## src/rtl/ret_rob_sched_if.sv

```systemverilog
// Bus bundle for the per-parent return reorder scheduler.
// master drives allocs/returns/pops; slave is the scheduler.
interface ret_rob_sched_if #(
  parameter int PARENT     = 4,
  parameter int LOG_PARENT = (PARENT == 1) ? 1 : $clog2(PARENT),
  parameter int DEPTH      = 8,
  parameter int SEQ_W      = $clog2(DEPTH),
  parameter int DW         = 34
);
  logic                  alloc_vld_i;
  logic [LOG_PARENT-1:0] alloc_parent_i;
  logic                  alloc_rdy_o;
  logic [SEQ_W-1:0]      alloc_seq_o;
  logic                  ret_vld_i;
  logic [LOG_PARENT-1:0] ret_parent_i;
  logic [SEQ_W-1:0]      ret_seq_i;
  logic [DW-1:0]         ret_data_i;
  logic [PARENT-1:0]     parent_empty_n_o;
  logic [DW-1:0]         parent_dout_o [PARENT];
  logic [PARENT-1:0]     parent_pop_i;
  logic                  ret_err_o;

  modport master (
    output alloc_vld_i, alloc_parent_i,
    input  alloc_rdy_o, alloc_seq_o,
    output ret_vld_i, ret_parent_i,
    output ret_seq_i, ret_data_i,
    input  parent_empty_n_o, parent_dout_o,
    output parent_pop_i,
    input  ret_err_o
  );

  modport slave (
    input  alloc_vld_i, alloc_parent_i,
    output alloc_rdy_o, alloc_seq_o,
    input  ret_vld_i, ret_parent_i,
    input  ret_seq_i, ret_data_i,
    output parent_empty_n_o, parent_dout_o,
    input  parent_pop_i,
    output ret_err_o
  );
endinterface

```

## src/rtl/ret_rob_sched.sv

```systemverilog
// Per-parent return reorder scheduler: releases child
// returns to each parent strictly in call-issue order.
module ret_rob_sched #(
  parameter int PARENT     = 4,
  parameter int LOG_PARENT = (PARENT == 1) ? 1 : $clog2(PARENT),
  parameter int DEPTH      = 8,
  parameter int SEQ_W      = $clog2(DEPTH),
  parameter int DW         = 34
) (
  input  logic          clk,
  input  logic          rstn,
  ret_rob_sched_if.slave bus
);
  localparam logic [SEQ_W:0] FULL = (SEQ_W+1)'(DEPTH);

  logic [SEQ_W:0]    cnt_q [PARENT];
  logic [SEQ_W:0]    cnt_d [PARENT];
  logic [SEQ_W-1:0]  wp_q  [PARENT];
  logic [SEQ_W-1:0]  wp_d  [PARENT];
  logic [SEQ_W-1:0]  hp_q  [PARENT];
  logic [SEQ_W-1:0]  hp_d  [PARENT];
  logic [DEPTH-1:0]  al_q  [PARENT];
  logic [DEPTH-1:0]  al_d  [PARENT];
  logic [DEPTH-1:0]  fl_q  [PARENT];
  logic [DEPTH-1:0]  fl_d  [PARENT];
  logic [DW-1:0]     mem   [PARENT][DEPTH];
  logic [DW-1:0]     od_q  [PARENT];
  logic [DW-1:0]     od_d  [PARENT];
  logic [PARENT-1:0] ov_q;
  logic [PARENT-1:0] ov_d;
  logic [PARENT-1:0] free;
  logic [PARENT-1:0] rel;
  logic [PARENT-1:0] afire;
  logic [PARENT-1:0] rfire;
  logic              alloc_fire;
  logic              ret_ok;
  logic              err_q;
  logic              err_d;

  assign bus.alloc_rdy_o =
    cnt_q[bus.alloc_parent_i] < FULL;
  assign bus.alloc_seq_o = wp_q[bus.alloc_parent_i];
  assign alloc_fire =
    bus.alloc_vld_i & bus.alloc_rdy_o;

  // Only an allocated, still-empty slot may take a return.
  assign ret_ok = bus.ret_vld_i
    & al_q[bus.ret_parent_i][bus.ret_seq_i]
    & ~fl_q[bus.ret_parent_i][bus.ret_seq_i];
  assign err_d = bus.ret_vld_i & ~ret_ok;

  always_comb begin
    for (int p = 0; p < PARENT; p++) begin
      al_d[p]  = al_q[p];
      fl_d[p]  = fl_q[p];
      wp_d[p]  = wp_q[p];
      hp_d[p]  = hp_q[p];
      cnt_d[p] = cnt_q[p];
      ov_d[p]  = ov_q[p];
      od_d[p]  = od_q[p];
      afire[p] = alloc_fire &
        (bus.alloc_parent_i == LOG_PARENT'(p));
      rfire[p] = ret_ok &
        (bus.ret_parent_i == LOG_PARENT'(p));
      free[p] = ~ov_q[p] | bus.parent_pop_i[p];
      rel[p]  = free[p] & fl_q[p][hp_q[p]];
      if (afire[p]) begin
        al_d[p][wp_q[p]] = 1'b1;
        wp_d[p] = wp_q[p] + 1'b1;
      end
      if (rfire[p])
        fl_d[p][bus.ret_seq_i] = 1'b1;
      if (rel[p]) begin
        al_d[p][hp_q[p]] = 1'b0;
        fl_d[p][hp_q[p]] = 1'b0;
        hp_d[p] = hp_q[p] + 1'b1;
        ov_d[p] = 1'b1;
        od_d[p] = mem[p][hp_q[p]];
      end else if (free[p]) begin
        ov_d[p] = 1'b0;
      end
      case ({afire[p], rel[p]})
        2'b10:   cnt_d[p] = cnt_q[p] + 1'b1;
        2'b01:   cnt_d[p] = cnt_q[p] - 1'b1;
        default: cnt_d[p] = cnt_q[p];
      endcase
    end
  end

  always_ff @(posedge clk or negedge rstn) begin
    if (!rstn) begin
      for (int p = 0; p < PARENT; p++) begin
        cnt_q[p] <= '0;
        wp_q[p]  <= '0;
        hp_q[p]  <= '0;
        al_q[p]  <= '0;
        fl_q[p]  <= '0;
        od_q[p]  <= '0;
      end
      ov_q  <= '0;
      err_q <= 1'b0;
    end else begin
      for (int p = 0; p < PARENT; p++) begin
        cnt_q[p] <= cnt_d[p];
        wp_q[p]  <= wp_d[p];
        hp_q[p]  <= hp_d[p];
        al_q[p]  <= al_d[p];
        fl_q[p]  <= fl_d[p];
        od_q[p]  <= od_d[p];
      end
      ov_q  <= ov_d;
      err_q <= err_d;
    end
  end

  // Payload store needs no reset: filled bits gate every read.
  always_ff @(posedge clk) begin
    for (int p = 0; p < PARENT; p++)
      if (rfire[p])
        mem[p][bus.ret_seq_i] <= bus.ret_data_i;
  end

  assign bus.parent_empty_n_o = ov_q;
  assign bus.ret_err_o        = err_q;

  for (genvar g = 0; g < PARENT; g++) begin : g_out
    assign bus.parent_dout_o[g] = od_q[g];
  end
endmodule
```

## src/flat_wrapper.sv

```systemverilog
// flat-port wrapper written by rule: the top's interface ports become plain ports
module ret_rob_sched_flat 
#(
  parameter int PARENT     = 4,
  parameter int LOG_PARENT = (PARENT == 1) ? 1 : $clog2(PARENT),
  parameter int DEPTH      = 8,
  parameter int SEQ_W      = $clog2(DEPTH),
  parameter int DW         = 34
)
  (clk, rstn, bus_alloc_vld_i, bus_alloc_parent_i, bus_alloc_rdy_o, bus_alloc_seq_o, bus_ret_vld_i, bus_ret_parent_i, bus_ret_seq_i, bus_ret_data_i, bus_parent_empty_n_o, bus_parent_dout_o, bus_parent_pop_i, bus_ret_err_o);
  ret_rob_sched_if #(.PARENT(PARENT), .LOG_PARENT(LOG_PARENT), .DEPTH(DEPTH), .SEQ_W(SEQ_W), .DW(DW)) bus_i ();
  input  logic clk;
  input  logic rstn;
  input wire logic [$bits(bus_i.alloc_vld_i)-1:0] bus_alloc_vld_i;
  input wire logic [$bits(bus_i.alloc_parent_i)-1:0] bus_alloc_parent_i;
  output wire logic [$bits(bus_i.alloc_rdy_o)-1:0] bus_alloc_rdy_o;
  output wire logic [$bits(bus_i.alloc_seq_o)-1:0] bus_alloc_seq_o;
  input wire logic [$bits(bus_i.ret_vld_i)-1:0] bus_ret_vld_i;
  input wire logic [$bits(bus_i.ret_parent_i)-1:0] bus_ret_parent_i;
  input wire logic [$bits(bus_i.ret_seq_i)-1:0] bus_ret_seq_i;
  input wire logic [$bits(bus_i.ret_data_i)-1:0] bus_ret_data_i;
  output wire logic [$bits(bus_i.parent_empty_n_o)-1:0] bus_parent_empty_n_o;
  output wire logic [$bits(bus_i.parent_dout_o)-1:0] bus_parent_dout_o;
  input wire logic [$bits(bus_i.parent_pop_i)-1:0] bus_parent_pop_i;
  output wire logic [$bits(bus_i.ret_err_o)-1:0] bus_ret_err_o;
  assign bus_i.alloc_vld_i = bus_alloc_vld_i;
  assign bus_i.alloc_parent_i = bus_alloc_parent_i;
  assign bus_alloc_rdy_o = bus_i.alloc_rdy_o;
  assign bus_alloc_seq_o = bus_i.alloc_seq_o;
  assign bus_i.ret_vld_i = bus_ret_vld_i;
  assign bus_i.ret_parent_i = bus_ret_parent_i;
  assign bus_i.ret_seq_i = bus_ret_seq_i;
  assign bus_i.ret_data_i = bus_ret_data_i;
  assign bus_parent_empty_n_o = bus_i.parent_empty_n_o;
  assign bus_parent_dout_o = {>>{bus_i.parent_dout_o}};
  assign bus_i.parent_pop_i = bus_parent_pop_i;
  assign bus_ret_err_o = bus_i.ret_err_o;
  ret_rob_sched #(.PARENT(PARENT), .LOG_PARENT(LOG_PARENT), .DEPTH(DEPTH), .SEQ_W(SEQ_W), .DW(DW)) u_core (.clk(clk), .rstn(rstn), .bus(bus_i));
endmodule
```

## config.mk

```make
export PLATFORM = asap7
export DESIGN_NAME = ret_rob_sched_flat
export DESIGN_NICKNAME = d
export VERILOG_FILES = /design/src/rtl/ret_rob_sched_if.sv /design/src/rtl/ret_rob_sched.sv /design/src/flat_wrapper.sv
export SDC_FILE = /design/constraint.sdc
export NUM_CORES = 2
export LEC_CHECK = 0
export BUFFER_PORTS_ARGS = -buffer_cell BUFx2_ASAP7_75t_R
export CAP_MARGIN = 10
export CORE_MARGIN = 1
export CORE_UTILIZATION = 53
export CORNER = BC
export DETAILED_ROUTE_END_ITERATION = 7
export PLACE_DENSITY = 0.73
export SETUP_SLACK_MARGIN = 5.0
export SLEW_MARGIN = 20
export SYNTH_ARGS = -nofsm -noshare
export SYNTH_HDL_FRONTEND = slang
export SYNTH_SLANG_ARGS = --single-unit
```

## constraint.sdc

```tcl
# times in ps, capacitances in fF
create_clock -name clk -period 330 [get_ports clk]
set_input_delay 49.5 -clock clk [delete_from_list [all_inputs] [get_ports clk]]
set_output_delay 49.5 -clock clk [all_outputs]
set_load 5 [all_outputs]
```

==> impl_metrics.env <==
export IMPL_status="completed"
export IMPL_post_route_min_period_ps=328
export IMPL_nNetsFinal=7948
export IMPL_cts_buffers_inserted=70
export IMPL_cts_sinks=1333
export IMPL_slew_headroom_pct=2.63
export IMPL_period_share_pct=99.3
export IMPL_clk_pin_slew_ps=16
export IMPL_final_hold_viol_count=0
export IMPL_crit_chain="BUFx6f -> NAND2x1 -> OA211x2 -> OR3x1 -> AND3x1 -> AO21x1"
export IMPL_dp_cells=8204
export IMPL_die_w_um=44.9
export IMPL_crit_buf_inv=1
export IMPL_fmax_mhz=3050
export IMPL_finClkSkew_ps=11.1
export IMPL_p_leak_nw=627
export IMPL_num_vias=73400
export IMPL_placed_cell_area_um2=978
export IMPL_required_ps=395
export IMPL_start_util_pct=53.4
export IMPL_synth_flop_cell="DFFHQNx1"
export IMPL_ys_seq_area_share_pct=42.0
export IMPL_cp_start_kind="flip-flop"
export IMPL_drt_iter0_drc=1927
export IMPL_stdcell_area_um2=1020
export IMPL_vdd_ir_drop_max_mv=10.8
export IMPL_clockRootBuffer="BUFx16f"
export IMPL_yosys_area_share_adder_pct=0.0835
export IMPL_synth_cell_types=41
export IMPL_yosysWarningCount=1
export IMPL_rows=158
export IMPL_io_buffers=193
export IMPL_synth_compound_area_share_pct=22.6
export IMPL_worstHoldPathType="in2async"
export IMPL_syn2layout_area_growth_pct=4.03
export IMPL_layout_drive_gt1_share_pct=27.5
export IMPL_coreArea_um2=1830
export IMPL_slew_violations=0
export IMPL_n_fill_cell=9251
export IMPL_slowest_delay_ps=80
export IMPL_clk_latency_ps=83
export IMPL_total_power_mw=28.4
export IMPL_firstDrtPassIters=5
export IMPL_cpLargestDelayFamily="flip-flops"
export IMPL_final_util_pct=55.6
export IMPL_drcViolationCount=0
export IMPL_worstSetupPathType="reg2reg"
export IMPL_powerDensity_nw_per_um2=28000
export IMPL_tightest_slew_ps=312
export IMPL_viasPerCell=8.80
export IMPL_synthSimpleGateAreaFrac_pct=21.4
export IMPL_cts_tree="built"
export IMPL_hpwl_um=14900
export IMPL_detail_route_antenna_nets=0
export IMPL_grt_max_degree=172
export IMPL_place_congestion=0.595
export IMPL_track_usage_pct=14.2
export IMPL_setup_violations=0
export IMPL_die_height_um=44.9
export IMPL_postSynthCellCount=7929
export IMPL_synth_comb_area_leader="compound AO/OA/AOI/OAI gates"
export IMPL_rsz0062_at_grt="no"
export IMPL_wirelength_um=24900
export IMPL_fin_cells=8346
export IMPL_io_pins=194
export IMPL_wl_per_cell_um=2.99
export IMPL_seqCellArea_um2=410
export IMPL_clk_path_buf_depth=3
export IMPL_grt_pass1_vias=62700
export IMPL_multi_input_area_um2=436
export IMPL_synth_seq_cells=1333
export IMPL_crit_fanout=113
export IMPL_synth_async_sr_flop_share_pct=18.4
export IMPL_cts_max_level=3
export IMPL_cp_slowest_cell="DFFASRHQNx1"
export IMPL_gr_total_overflow=0
export IMPL_end_kind="flip-flop"
export IMPL_critical_path_arrival_ps=393
export IMPL_fin_tns_setup_ps=0
export IMPL_grt_pass1_wl_um=36600
export IMPL_avgSynthCellArea_um2=0.123
export IMPL_antenna_cells=0
export IMPL_syn_area_um2=977
export IMPL_synthXorXnorAreaFrac_pct=0.542
export IMPL_drv_cap=0
export IMPL_dieArea_um2=2020
## Yosys cell counts (17+ instances only)
cell | n | area share (%)
BUFx6f | 42 | 0.63
AO21x2 | 261 | 2.7
AND4x1 | 29 | 0.30
OR2x2 | 17 | 0.15
AO21x1 | 628 | 5.6
OA21x2 | 717 | 7.5
NAND2x1 | 514 | 4.6
DFFHQNx1 | 1088 | 32
AND3x1 | 57 | 0.51
BUFx2 | 696 | 5.2
BUFx3 | 86 | 0.77
OR3x1 | 780 | 7.0
AND5x1 | 510 | 6.1
BUFx12f | 29 | 0.78
AOI21x1 | 34 | 0.41
NOR2x1 | 238 | 2.1
AND2x2 | 22 | 0.20
DFFASRHQNx1 | 245 | 9.5
OA211x2 | 484 | 5.8
XNOR2x2 | 32 | 0.53
OR4x1 | 24 | 0.25
INVx1 | 1326 | 5.9
## where the power goes
group | switching (mW) | total (mW) | internal [mW] | leakage [nW]
clock | 2.25 | 5.49 | 3.23 | 37.7
combinational | 6.50 | 12.6 | 6.05 | 387
sequential | 1.15 | 10.4 | 9.23 | 202
total | 9.90 | 28.4 | 18.5 | 627
## routing by layer
layer	GRT usage (%)	up-vias	wire [um]
M1	-	26500	-
M2	35.4	40300	8850
M3	27.6	6220	11500
M4	4.56	401	4000
M5	2.39	6	538
M6	0	0	2
M7	0	-	0
## cell families (layout without fill, tap and decap cells)
family                     count (synthesis)  count (layout)
AOI/OAI and AO/OA                       2164            2164
xor gates and xnor gates                  33              33
adders and majority gates                  4               4
DFF                                     1333            1333
other                                      1             245
and+or+nand+nor                         2206            2206
buffers and inverters                   2188            1965
## registers in the layout (all words and copies together) (netlist names)
register and count:
u_core.hp_q 12, u_core.al_q 32, u_core.cnt_q 16, u_core.mem 1088, u_core.fl_q 32, u_core.bus.parent_empty_n_o 4, u_core.bus.parent_dout_o 136, u_core.wp_q 12
u_core.bus.ret_err_o 1
## layout by cell type (no fill, tap or decap), types with 4 or more instances in the layout
master | netlist | layout
INVx1 | 1326 | 1327
DFFHQNx1 | 1088 | 1088
OR3x1 | 780 | 780
OA21x2 | 717 | 717
AO21x1 | 628 | 628
NAND2x1 | 514 | 514
AND5x1 | 510 | 510
OA211x2 | 484 | 484
AO21x2 | 261 | 261
DFFASRHQNx1 | 245 | 245
TIEHIx1 | 1 | 245
NOR2x1 | 238 | 237
BUFx2 | 696 | 217
BUFx3 | 86 | 157
BUFx6f | 42 | 143
BUFx24 | 0 | 71
AND3x1 | 57 | 57
AOI21x1 | 34 | 34
XNOR2x2 | 32 | 32
AND4x1 | 29 | 29
OR4x1 | 24 | 24
AND2x2 | 22 | 21
OR2x2 | 17 | 17
OAI21x1 | 14 | 14
NOR2x2 | 11 | 12
BUFx16f | 0 | 10
BUFx4f | 7 | 8
INVx3 | 0 | 7
AO22x1 | 6 | 6
AO221x1 | 5 | 5
AO32x1 | 5 | 5
BUFx12 | 0 | 5
INVx8 | 1 | 4
AOI22x1 | 4 | 4
FAx1 | 4 | 4
BUFx8 | 0 | 4
## area by class of cell
type	instances	area share, %
Multi-Input combinational cell	4407	42.9
Clock buffer	108	3.52
Sequential cell	1333	40.3
Tie cell	245	1.05
Timing Repair Buffer	510	5.11
Inverter	1328	5.72
Clock inverter	19	0.194
Tap cell	396	1.14
## path summary, 6_finish.rpt
path / cells past startpoint / slack, ps / end / from
worst max-delay path: 6 / 2 / u_core.bus.parent_dout_o[111]$_DFFE_PN0P_ / u_core.hp_q[9]$_DFFE_PN0P_
worst min-delay path: 3 / 7 / u_core.bus.parent_dout_o[95]$_DFFE_PN0P_ / rstn
worst max register to register: 6 / 2 / u_core.bus.parent_dout_o[111]$_DFFE_PN0P_ / u_core.hp_q[9]$_DFFE_PN0P_
worst min register to register: 1 / 39 / u_core.al_q[23]$_DFF_PN0_ / u_core.al_q[23]$_DFF_PN0_
max in group asynchronous: 3 / 260 / u_core.bus.parent_dout_o[116]$_DFFE_PN0P_ / rstn
min in group clk: 5 / 13 / u_core.bus.parent_empty_n_o[1]$_DFFE_PN0P_ / bus_parent_pop_i[1]
## worst register-to-register path: cells and delay by family (launching register included)
kind                   cells  stage delay (ps)
flip-flops                 1               80
buffers and inverters      1               39
AND/OR/NAND/NOR            3              155
AO/OA/AOI/OAI              2               38
## stage by stage
step / hold slack, ps / worst slack [ps]
CTS: 2.72 / 22.8
detailed placement: 39.2 / 0.425
global route: 8.74 / 13.6
floorplan: 32.6 / 19.5
global placement: 39.2 / 1.39
finish: 6.77 / 2.15
## timing repair
| action | CTS | global route |
|---|---|---|
| hold buffers | 12 | 0 |
| resized for setup | 0 | 0 |
| setup buffers | 0 | 2 |
| endpoints found under the setup margin | 0 | 3 |
| endpoints found under the hold margin | 36 | 0 |
Note: power is estimated with default switching activity, not from simulation.
